## config.mk

```make
export PLATFORM = ihp-sg13g2
export DESIGN_NAME = osc_multi
export DESIGN_NICKNAME = d
export VERILOG_FILES = /design/src/rtl/synth_pkg.sv /design/src/rtl/osc_shaper.sv /design/src/rtl/osc_multi.sv
export SDC_FILE = /design/constraint.sdc
export NUM_CORES = 1
export LEC_CHECK = 0
export ABC_AREA = 1
export BUFFER_PORTS_ARGS = -buffer_cell sg13g2_buf_2
export CAP_MARGIN = 20
export CORE_MARGIN = 20
export CORE_UTILIZATION = 54
export DETAILED_ROUTE_END_ITERATION = 7
export PLACE_DENSITY = 0.78
export SYNTH_ARGS = -nofsm -noshare
export SYNTH_HDL_FRONTEND = slang
export SYNTH_SLANG_ARGS = --single-unit
```

## constraint.sdc

```tcl
create_clock -name clk -period 2.3 [get_ports clk]
set_input_delay 0.46 -clock clk [delete_from_list [all_inputs] [get_ports clk]]
set_output_delay 0.46 -clock clk [all_outputs]
set_load 0.02 [all_outputs]
```

## src/rtl/synth_pkg.sv

```systemverilog
// rtl/synth_pkg.sv - shared oscillator types, default widths and constants
package synth_pkg;

  typedef enum logic [1:0] {
    SQUARE = 2'd0,
    PULSE  = 2'd1,
    SAW    = 2'd2,
    TRI    = 2'd3
  } osc_mode_e;

  localparam int DEF_PHASE_W = 24;
  localparam int DEF_OUT_W   = 16;
  localparam int DEF_DUTY_W  = 8;

  // Tick reference used when converting a frequency into a phase increment.
  localparam int REF_CLK_HZ  = 1_000_000;

  function automatic int sample_max(input int w);
    return (1 << (w - 1)) - 1;
  endfunction

endpackage

```

## src/rtl/osc_shaper.sv

```systemverilog
// rtl/osc_shaper.sv - combinational phase-to-sample waveform shaper
module osc_shaper
  import synth_pkg::*;
#(
  parameter int OUT_W  = DEF_OUT_W,
  parameter int DUTY_W = DEF_DUTY_W
) (
  input  logic [OUT_W-1:0]        u_i,
  input  osc_mode_e               mode_i,
  input  logic [DUTY_W-1:0]       duty_i,
  output logic signed [OUT_W-1:0] sample_o
);

  localparam logic signed [OUT_W-1:0] MAX  = OUT_W'(sample_max(OUT_W));
  localparam logic [OUT_W-1:0]        HALF = {1'b1, {(OUT_W-1){1'b0}}};

  logic [DUTY_W-1:0] d;
  logic [OUT_W-2:0]  t;

  always_comb begin
    d        = u_i[OUT_W-1 -: DUTY_W];
    t        = u_i[OUT_W-1] ? ~u_i[OUT_W-2:0] : u_i[OUT_W-2:0];
    sample_o = '0;
    case (mode_i)
      SQUARE:  sample_o = u_i[OUT_W-1] ? -MAX : MAX;
      PULSE:   sample_o = (d < duty_i) ? MAX : -MAX;
      SAW:     sample_o = {~u_i[OUT_W-1], u_i[OUT_W-2:0]};
      default: sample_o = {t, 1'b0} - HALF;
    endcase
  end

endmodule

```

## src/rtl/osc_multi.sv

```systemverilog
// rtl/osc_multi.sv - phase-accumulator oscillator with wrap-synchronous config apply
module osc_multi
  import synth_pkg::*;
#(
  parameter int PHASE_W = DEF_PHASE_W,
  parameter int OUT_W   = DEF_OUT_W,
  parameter int DUTY_W  = DEF_DUTY_W
) (
  input  logic                    clk,
  input  logic                    rst_n,
  input  logic                    tick,
  input  logic                    sync,
  input  logic                    cfg_valid,
  output logic                    cfg_ready,
  input  logic [PHASE_W-1:0]      cfg_inc,
  input  logic [1:0]              cfg_mode,
  input  logic [DUTY_W-1:0]       cfg_duty,
  output logic signed [OUT_W-1:0] sample,
  output logic                    sample_valid,
  output logic                    wrap
);

  logic [PHASE_W-1:0]      phase_q, phase_d, inc_q, inc_d;
  osc_mode_e               mode_q, mode_d;
  logic [DUTY_W-1:0]       duty_q, duty_d;
  logic                    pend_valid_q, pend_valid_d;
  logic [PHASE_W-1:0]      pend_inc_q, pend_inc_d;
  osc_mode_e               pend_mode_q, pend_mode_d;
  logic [DUTY_W-1:0]       pend_duty_q, pend_duty_d;
  logic signed [OUT_W-1:0] sample_q, sample_d;
  logic                    sample_valid_q, sample_valid_d;
  logic                    wrap_q, wrap_d;

  logic                    carry;
  logic [PHASE_W-1:0]      sum, phase_n;
  logic                    apply;
  logic signed [OUT_W-1:0] shaped;

  // Shaping uses the active (pre-apply) mode/duty; new values take effect next step.
  osc_shaper #(
    .OUT_W  (OUT_W),
    .DUTY_W (DUTY_W)
  ) u_shaper (
    .u_i      (phase_n[PHASE_W-1 -: OUT_W]),
    .mode_i   (mode_q),
    .duty_i   (duty_q),
    .sample_o (shaped)
  );

  assign cfg_ready    = ~pend_valid_q;
  assign sample       = sample_q;
  assign sample_valid = sample_valid_q;
  assign wrap         = wrap_q;

  always_comb begin
    {carry, sum} = {1'b0, phase_q} + {1'b0, inc_q};
    phase_n      = sync ? '0 : sum;
    // A stopped oscillator never wraps, so it takes the pending slot immediately.
    apply        = pend_valid_q && (sync || (tick && carry) || (inc_q == '0));

    phase_d        = phase_q;
    inc_d          = inc_q;
    mode_d         = mode_q;
    duty_d         = duty_q;
    pend_valid_d   = pend_valid_q;
    pend_inc_d     = pend_inc_q;
    pend_mode_d    = pend_mode_q;
    pend_duty_d    = pend_duty_q;
    sample_d       = sample_q;
    sample_valid_d = 1'b0;
    wrap_d         = 1'b0;

    if (sync || tick) begin
      phase_d        = phase_n;
      sample_d       = shaped;
      sample_valid_d = 1'b1;
      wrap_d         = sync | carry;
    end

    if (apply) begin
      inc_d        = pend_inc_q;
      mode_d       = pend_mode_q;
      duty_d       = pend_duty_q;
      pend_valid_d = 1'b0;
    end else if (cfg_valid && cfg_ready) begin
      pend_inc_d   = cfg_inc;
      pend_mode_d  = osc_mode_e'(cfg_mode);
      pend_duty_d  = cfg_duty;
      pend_valid_d = 1'b1;
    end
  end

  always_ff @(posedge clk) begin
    if (!rst_n) begin
      phase_q        <= '0;
      inc_q          <= '0;
      mode_q         <= SQUARE;
      duty_q         <= {1'b1, {(DUTY_W-1){1'b0}}};
      pend_valid_q   <= 1'b0;
      pend_inc_q     <= '0;
      pend_mode_q    <= SQUARE;
      pend_duty_q    <= '0;
      sample_q       <= '0;
      sample_valid_q <= 1'b0;
      wrap_q         <= 1'b0;
    end else begin
      phase_q        <= phase_d;
      inc_q          <= inc_d;
      mode_q         <= mode_d;
      duty_q         <= duty_d;
      pend_valid_q   <= pend_valid_d;
      pend_inc_q     <= pend_inc_d;
      pend_mode_q    <= pend_mode_d;
      pend_duty_q    <= pend_duty_d;
      sample_q       <= sample_d;
      sample_valid_q <= sample_valid_d;
      wrap_q         <= wrap_d;
    end
  end

endmodule

```

; ---- Word-level counts from Yosys, hierarchy flattened
; Cells that the tools add are included.
[word_totals]
regBits = 111
latch_bits = 0
ramBits = 0
mem_bits_ro = 0
inputBits = 39
elab_cells = 39
mem_count = 0
[op_classes]
add_sub_neg = 2
mul = 0
n_div = 0
order_cmp = 1
eq_ne = 2
shift = 0
n_mux = 6
n_bitwise = 6
n_reduce_logical = 11
[ops]
columns = operator, n
row1 = $pmux 16 s3, 1
row2 = $mux 16, 2
row3 = $add 24x24->25, 1
row4 = $logic_not 24->1, 1
row5 = $mux 24, 1
row6 = $sub 16x16->16 const B, 1
row7 = $mux 15, 1
row8 = $not 15->15, 1
row9 = $lt 8x8->1, 1
row10 = $not 1->1, 4
row11 = $reduce_and 2->1, 2
row12 = $logic_and 1x1->1, 3
row13 = $logic_or 1x1->1, 3
row14 = $eq 2x1->1 const B, 1
row15 = $eq 2x2->1 const B, 1
row16 = $logic_not 2->1, 1
row17 = $reduce_or 2->1, 1
row18 = $mux 1, 1
row19 = $or 1x1->1, 1

; ---- Logic depth before layout (Yosys ltp)
; Gate-level depths: netlist of the first run.
[depth]
ltp_word = 7
mapped_depth = 37
depth_no_buf = 36

; ---- Cells and area by module
; From an unflattened synthesis of the first run, not the netlist that was laid out.
[hier_totals]
hier_cells = 908
area_unflattened_um2 = 12205.3
[by_module_without_submodules]
columns = module, instances, cells_each, area_each_um2, seq_area_each_um2
row1 = osc_multi, 1, 792, 11194.8, 5437.8
row2 = osc_shaper, 1, 116, 1010.5, 0.0

; ---- Worst setup path after synthesis of the first run
; No wires, ideal clock.
[synth_timing]
kind = flip-flop to flip-flop
start = reg inc_q[0]
end = reg sample_q[14] (netlist: sample[14])
setup_time_ps = 118
arrival_time_ps = 2347
path_slack_ps = -166
path_stages_with_launch = 37
path_buffers = 1
synth_period_minus_slack_ps = 2466
path_cell_list = dfrbpq_1 > nand2_2 > o21ai_1 > nand2_2 > nand2_2 > nand2_2 > nand2_2 > nand2_2 > nand2_2 > nand2_2 > nand2_2 > nand3_1 > nand2_2 > nand3_1 > nand2_2 > nand3_1 > nand2_2 > nand3_1 > nand2_2 > nand2_2 > nand2_2 > nand2_2 > nand2_2 > xnor2_1 > nor2_1 > nor2_1 > nor2_1 > nand2_1 > nand2_1 > nand2_1 > nand2_2 > nand2_2 > nand2_2 > nand2_2 > buf_8 > nor2b_2 > nor2b_2
[synth_between]
elab_chain_len = 6
word_cells_on_any_way = 9
[synth_rtl]
columns = item, line_no
row1 = start: declaration, osc_multi.sv:23  ; logic [PHASE_W-1:0] phase_q, phase_d, inc_q, inc_d;
row2 = start signal: assignment, osc_multi.sv:108  ; inc_q <= inc_d;
row3 = $add 24x24->25 (*), osc_multi.sv:56  ; {carry, sum} = {1'b0, phase_q} + {1'b0, inc_q};
row4 = $mux 24 (*), osc_multi.sv:57  ; phase_n = sync ? '0 : sum;
row5 = $not 15->15, osc_shaper.sv:22  ; t = u_i[OUT_W-1] ? ~u_i[OUT_W-2:0] : u_i[OUT_W-2:0];
row6 = $mux 15, osc_shaper.sv:22
row7 = $sub 16x16->16, osc_shaper.sv:28  ; default: sample_o = {t, 1'b0} - HALF;
row8 = $pmux 16 s3 (*), osc_shaper.sv:24  ; case (mode_i)
row9 = end signal: assignment, osc_multi.sv:115  ; sample_q <= sample_d;
row10 = end: declaration, osc_multi.sv:30  ; logic signed [OUT_W-1:0] sample_q, sample_d;
; Every way passes the cells marked *; elsewhere a longest branch is shown, timed or not.
; A chain may end at the register's enable or synchronous reset.

; ---- Worst setup path in the final report of the first run
[layout_timing]
start = reg phase_q[1]
end = reg inc_q[23]
[layout_between]
elab_chain_len = 5
[layout_rtl]
columns = item, line_no
row1 = start: declaration, osc_multi.sv:23
row2 = start signal: assignment, osc_multi.sv:107  ; phase_q <= phase_d;
row3 = $add 24x24->25, osc_multi.sv:56
row4 = $logic_and 1x1->1, osc_multi.sv:59  ; apply = pend_valid_q && (sync || (tick && carry) || (inc_q == '0));
row5 = $logic_or 1x1->1 (2 in series), osc_multi.sv:59
row6 = $logic_and 1x1->1, osc_multi.sv:59
; Every way passes these cells.

==> flow_metrics.tcl, run 1 <==
set metrics [dict create \
    setup_viol 59 \
    hp-class "register to register" \
    fp.dieW_um 186.6 \
    wl_metal3_um 10970 \
    slowest_delay_ps 210 \
    design.die.area_sq_mm 0.03482 \
    n_fill_cell 880 \
    yosysSeqAreaShare 0.4685 \
    die_h_um 186.6 \
    worstPathArrival_ps 3150 \
    start_kind "register" \
    place_ws_ps -442.1 \
    cellPowerDensity_mw_per_mm2 337.4 \
    htree_levels 4 \
    cp_common_cell "nand2_2" \
    wl_per_cell_um 22.21 \
    row_count 38 \
    dp_hpwl_um 16970 \
    ios 58 \
    start_util 0.5519 \
    first_iter_violations 454 \
    synth_top_cell_by_area "dfrbpq_1" \
    clockBufferDepth 2 \
    n_antenna_cell 0 \
    synth_top_area_share 0.4685 \
    ys_warn_count 1 \
    power.leakage_nw 434.7 \
    wl_metal2_um 14020 \
    grt_setup_unrepaired "yes" \
    crit_type "register to register" \
    fmax_ghz 0.3355 \
    syn_area_sq_mm 0.01161 \
    slew_viol_final 0 \
    grt_pass1_vias 6487 \
    finalNonFillerCells 1236 \
    dr.pass1.iters 4 \
    p_total_w 0.005469 \
    cts_root_buf "buf_8" \
    place_inst 1098 \
    cp.required_ps 2470 \
    finalWirelength_um 27450 \
    drc 0 \
    gp_congestion 0.5080 \
    violations "fanout limit, setup timing" \
    tapCellCount 0 \
    syn_inst 846 \
    core_sq_mm 0.02103 \
    slew_headroom 0.8663 \
    syn2layout_area_growth_pct 39.64 \
    port_buffers 57 \
    hold_violations 0 \
    grt_max_degree 17 \
    cts_made_buffers 17 \
    timing.final.crit_share 1.296 \
    clk-insertion-delay-late_ps 300 \
    vias 6866 \
    drv_fanout 1 \
    finalCriticalPeriod_ps 2980 \
    syn_avg_cell_area_sq_um 13.72 \
    ys_ff_latch 111 \
    crit_fanout 7 \
    netlist-cell-type-count 30 \
    maxUsedRoutingLayer "Metal4" \
    finClkSkew_ps 7.782 \
    yosys-top-cells-area "dfrbpq_1 (47%), a21oi_1 (11%), o21ai_1 (7.7%), inv_1 (6.3%), nand2_1 (5.6%)" \
    cp_slowest_cell "dfrbpq_2" \
    irDropWorstVdd_mv 5.574 \
    grt_overflow 0 \
    grtUsageTotal 0.1024 \
    drive_gt1_frac 0.2136 \
    critPathCaptureType "register" \
    cts_hold_buffers 0 \
    worst_pin_slew_ps 335.3 \
    cts_tree "built" \
    wl_metal4_um 2457 \
    path_clk_slew_ps 30 \
    grt_pass1_wl_um 40940 \
    ant_nets 0 \
    fin_ws_ps -680.4 \
    vias_per_cell 5.555 \
    status "finished, violations left" \
    final_nets 1263 \
    setup_tns_ps -32960 \
    maxCapViolCount 0 \
    clock_sinks 111 \
    antenna_found_initial 0 \
]
-- timing repair --
| item | in CTS | in global routing |
|---|---|---|
| setup endpoints to repair | 54 | 65 |
| setup buffers | 111 | 49 |
| hold endpoints to repair | 0 | 0 |
| gates resized for setup | 41 | 90 |
| pin swaps | 15 | 31 |
-- area by class of cell --
cell class              count  area (sq um)  area share
clock buffers              30         843.7     0.05205
clock inverters             1         5.443   0.0003358
inverters                 136         771.1     0.04758
multi-input cells         556          5253      0.3241
flip-flops and latches    111          5445      0.3359
tie cells                 111         805.6     0.04970
repair buffers            291          3084      0.1903
-- routing by layer --
layer,up-vias,track usage
Metal1,3456,-
Metal2,3048,0.2677
Metal3,362,0.1521
Metal4,0,0.003129
Metal5,-,0
-- sequential cells by signal, indices dropped and copies added (netlist names) --
| signal | flops |
|---|---|
| phase_q | 24 |
| pend_inc_q | 24 |
| duty_q | 8 |
| pend_mode_q | 2 |
| pend_valid_q | 1 |
| sample | 16 |
| sample_valid | 1 |
| inc_q | 24 |
| wrap | 1 |
| mode_q | 2 |
| pend_duty_q | 8 |
-- power by group --
| group | switching (W) | internal (W) | total (W) |
|---|---|---|---|
| logic | 0.000472 | 0.000416 | 0.000888 |
| registers | 0.0000741 | 0.00282 | 0.00289 |
| clock network | 0.000583 | 0.00111 | 0.00169 |
-- cells by family (layout without fill, tap and decap cells) --
group,after synthesis,after routing,synth area share
simple gates,300,300,0.2243
compound gates,249,249,0.1960
buf+inv,178,458,0.1018
other cells,1,111,0.0006253
flops,111,111,0.4685
xor+xnor,7,7,0.008754
-- critical path: cells and delay by family, from the launching register on --
family | cells | cell delay (ps)
and+or+nand+nor | 27 | 1910
AOI/OAI and AO/OA | 4 | 440
buffers and inverters | 3 | 270
DFF | 1 | 210
-- worst paths after layout --
check,from,endpoint,slack (ps),cells after the start
setup / recovery,phase_q[1]$_SDFFE_PN0P_,inc_q[23]$_SDFFE_PN0P_,-680,34
hold / removal,sample[0]$_SDFFE_PN0P_,sample[0]$_SDFFE_PN0P_,300,2
setup reg to reg,phase_q[1]$_SDFFE_PN0P_,inc_q[23]$_SDFFE_PN0P_,-680,34
hold reg to reg,sample[0]$_SDFFE_PN0P_,sample[0]$_SDFFE_PN0P_,300,2
-- synth_stat cells (all sizes together) --
library cell    n
tiehi           1
inv           136
xnor2           4
nand2b         18
o21ai          99
dfrbpq        111
and3            1
nand2         129
buf            42
nand3          27
nor2           73
nor3            2
nand4           4
nor2b          33
nor4            4
a21o            3
and2            3
nand3b          6
xor2            3
a21oi         147
-- per-stage QoR --
| step | utilization | hold slack [ps] | cell area (sq um) |
|---|---|---|---|
| 6_report | 0.7708 | 298.6 | 16210 |
| 5_1_grt | 0.7708 | 296.5 | 16210 |
| 4_1_cts | 0.7453 | 301.2 | 15670 |
| 3_5_place_dp | 0.6508 | 291.7 | 13690 |
| 3_3_place_gp | 0.6508 | 286.6 | 13690 |
| 2_1_floorplan | - | 266.1 | 12620 |
-- cells in the final DEF (no fill, tap or decap), types with 17 or more instances in the layout --
cell / n
buf_1: 182
o21ai_1: 99
nand2b_1: 17
tiehi: 111
dfrbpq_1: 107
nor2_1: 63
buf_2: 83
buf_16: 27
a21oi_2: 32
nor2b_2: 19
nand3_1: 27
nand2_1: 74
nand2_2: 55
buf_8: 23
a21oi_1: 115
inv_1: 134
Power figures use the tool's default switching activity.
==> run 2, diff against run 1 <==
--- a/config.mk
+++ b/config.mk
@@ -5,11 +5,10 @@
 export SDC_FILE = /design/constraint.sdc
 export NUM_CORES = 1
 export LEC_CHECK = 0
-export ABC_AREA = 1
 export BUFFER_PORTS_ARGS = -buffer_cell sg13g2_buf_2
 export CAP_MARGIN = 20
 export CORE_MARGIN = 20
-export CORE_UTILIZATION = 54
+export CORE_UTILIZATION = 55
 export DETAILED_ROUTE_END_ITERATION = 7
 export PLACE_DENSITY = 0.78
 export SYNTH_ARGS = -nofsm -noshare
==> flow_metrics.tcl, run 2 <==
set metrics [dict create \
    fmax_ghz 0.3992 \
    clk-insertion-delay-late_ps 300 \
    start_util 0.5636 \
    ys_warn_count 1 \
    crit_fanout 8 \
    worst_pin_slew_ps 447.8 \
    fin_ws_ps -204.9 \
    die_h_um 194.5 \
    netlist-cell-type-count 35 \
    grt_max_degree 17 \
    vias 7207 \
    grtUsageTotal 0.09492 \
    muxShareOfSynthArea 0.009673 \
    grt_overflow 0 \
    drc 0 \
    start_kind "register" \
    final_nets 1302 \
    slew_viol_final 0 \
    power.leakage_nw 513.7 \
    fp.dieW_um 194.5 \
    status "finished, violations left" \
    hp-class "register to register" \
    tapCellCount 0 \
    reg_top3 "inc_q: 24 flops, pend_inc_q: 24 flops, phase_q: 24 flops" \
    synth_comb_area_leader "simple AND/OR/NAND/NOR gates" \
    cts_tree "built" \
    clock_sinks 111 \
    violations "fanout limit, setup timing" \
    worstPathArrival_ps 2660 \
    synth_top_cell_by_area "dfrbpq_1" \
    synth_most_common_cell "nand2_1" \
    synth_commonest_cells "nand2_1 (114), dfrbpq_1 (111), o21ai_1 (84)" \
    regArea_sq_mm 0.005445 \
    cts_hold_buffers 0 \
    n_antenna_cell 0 \
    cts_root_buf "buf_8" \
    irDropWorstVdd_mv 8.208 \
    path_clk_slew_ps 30 \
    htree_levels 4 \
    gp_congestion 0.5241 \
    syn2layout_area_growth_pct 27.28 \
    wl_per_cell_um 21.37 \
    antenna_found_initial 0 \
    dr.pass1.iters 4 \
    r2r_slack_ps -200 \
    ios 58 \
    clockBufferDepth 2 \
    n_fill_cell 1090 \
    grt_setup_unrepaired "yes" \
    finalWirelength_um 26970 \
    synth_simple_gate_area_frac 0.2898 \
    slew_headroom 0.8214 \
    drive_gt1_frac 0.1133 \
    syn_avg_cell_area_sq_um 14.35 \
    grt_pass1_wl_um 43140 \
    dp_hpwl_um 20390 \
    port_buffers 57 \
    syn_area_sq_mm 0.01313 \
    finClkSkew_ps 4.959 \
    synth-compound-area-share 0.1449 \
    cp.required_ps 2460 \
    vias_per_cell 5.711 \
    ys_ff_latch 111 \
    synth-xor-area-share 0.06522 \
    crit_type "register to register" \
    cts_made_buffers 17 \
    layout_common_cells "buf_1 (216), nand2_1 (114), tiehi (111)" \
    hold_violations 0 \
    ant_nets 0 \
    finalCriticalPeriod_ps 2505 \
    multi_input_area_sq_mm 0.006817 \
    grt_pass1_vias 7128 \
    ys.flop_type "dfrbpq_1" \
    timing.final.crit_share 1.089 \
    yosysSeqAreaShare 0.4141 \
    stdcell_area_sq_mm 0.01671 \
    core_sq_mm 0.02330 \
    synth_top_area_share 0.4141 \
    layout_commonest_cell "buf_1" \
    first_iter_violations 429 \
    cellPowerDensity_mw_per_mm2 290.4 \
    design.die.area_sq_mm 0.03783 \
    row_count 40 \
    drv_fanout 1 \
    yosys-top-cells-area "dfrbpq_1 (41%), nand2_1 (6.3%), o21ai_1 (5.8%), a21oi_1 (5.0%), nor2_1 (4.1%)" \
    critPathCaptureType "register" \
    placed_cell_area_sq_mm 0.01526 \
    place_ws_ps -277.3 \
    syn_inst 915 \
    setup_viol 50 \
    maxCapViolCount 0 \
]
## run 2: cell types whose count changed after synthesis, sizes merged, moves of 21 or more
cell,before,now
nand3,27,56
buf,42,90
nor3,2,27
nand2b,18,44
a22oi,0,21
xnor2,4,37
inv,136,24
a21oi,147,72
## run 2: area by class of cell
type,count,area share
tie,111,0.04820
sequential,111,0.3258
multi-input combinational,689,0.4079
clock inverter,1,0.0003257
clock buffer,17,0.04484
inverter,24,0.007925
timing repair buffer,309,0.1650
## run 2: layer usage
layer | vias to the layer above | wire length (um) | GRT usage | part of all wire
Metal1 | 3773 | - | - | -
Metal2 | 3176 | 13720 | 0.2376 | 0.51
Metal3 | 258 | 11820 | 0.1498 | 0.44
Metal4 | 0 | 1425 | 0.002326 | 0.053
Metal5 | - | 0 | 0 | 0
## run 2: logic make-up (layout without fill, tap and decap cells)
kind of cell / Yosys count / after routing
compound gates: 196 / 196
buf+inv: 114 / 351
flops: 111 / 111
xor+xnor: 59 / 59
simple gates: 427 / 427
other cells: 1 / 111
mux: 7 / 7
## run 2: worst paths after layout
kind                              start                      to  cells after the start
max reg2reg     phase_q[0]$_SDFFE_PN0P_  sample[6]$_SDFFE_PN0P_                     17
min          pend_inc_q[5]$_SDFFE_PN0P_   inc_q[5]$_SDFFE_PN0P_                      2
min reg2reg  pend_inc_q[5]$_SDFFE_PN0P_   inc_q[5]$_SDFFE_PN0P_                      2
max             phase_q[0]$_SDFFE_PN0P_  sample[6]$_SDFFE_PN0P_                     17
## run 2: repair_timing
item / in CTS / in global routing
setup endpoints to repair: 49 / 51
gates cloned: 0 / 0
resized for setup: 44 / 9
pin swaps: 42 / 5
setup buffers: 26 / 12
## run 2: stage by stage
stage	instances	setup TNS, ps	utilization	power (W)	hold WS (ps)
after CTS	1250	-1759	0.7107	0.004855	289.7
after global placement	1207	-2460	0.6551	0.003193	278.4
final	1262	-5580	0.7174	0.004853	289.9
after floorplan	1025	0	-	0.003047	266.2
after detailed placement	1207	-4681	0.6551	0.003206	283.1
after global routing	1262	-14400	0.7174	0.004997	286.1
## run 2: worst max-delay path, cell delays in order (launching register included)
cell and delay [ps]:
dfrbpq_2 190, a21o_1 140, a221oi_1 210, buf_2 140, or4_1 90, and4_2 190
buf_1 90, nor3_2 30, or3_1 180, a221oi_1 170, or4_1 130, and4_2 210
nor3_2 50, nor4_2 140, o21ai_1 80, buf_2 110, buf_8 100, nor4_2 90
## run 2: report_power, final
part / switching, W / internal [W]
combinational: 0.000274 / 0.000253
clock: 0.000532 / 0.00104
sequential: 0.0000379 / 0.00271
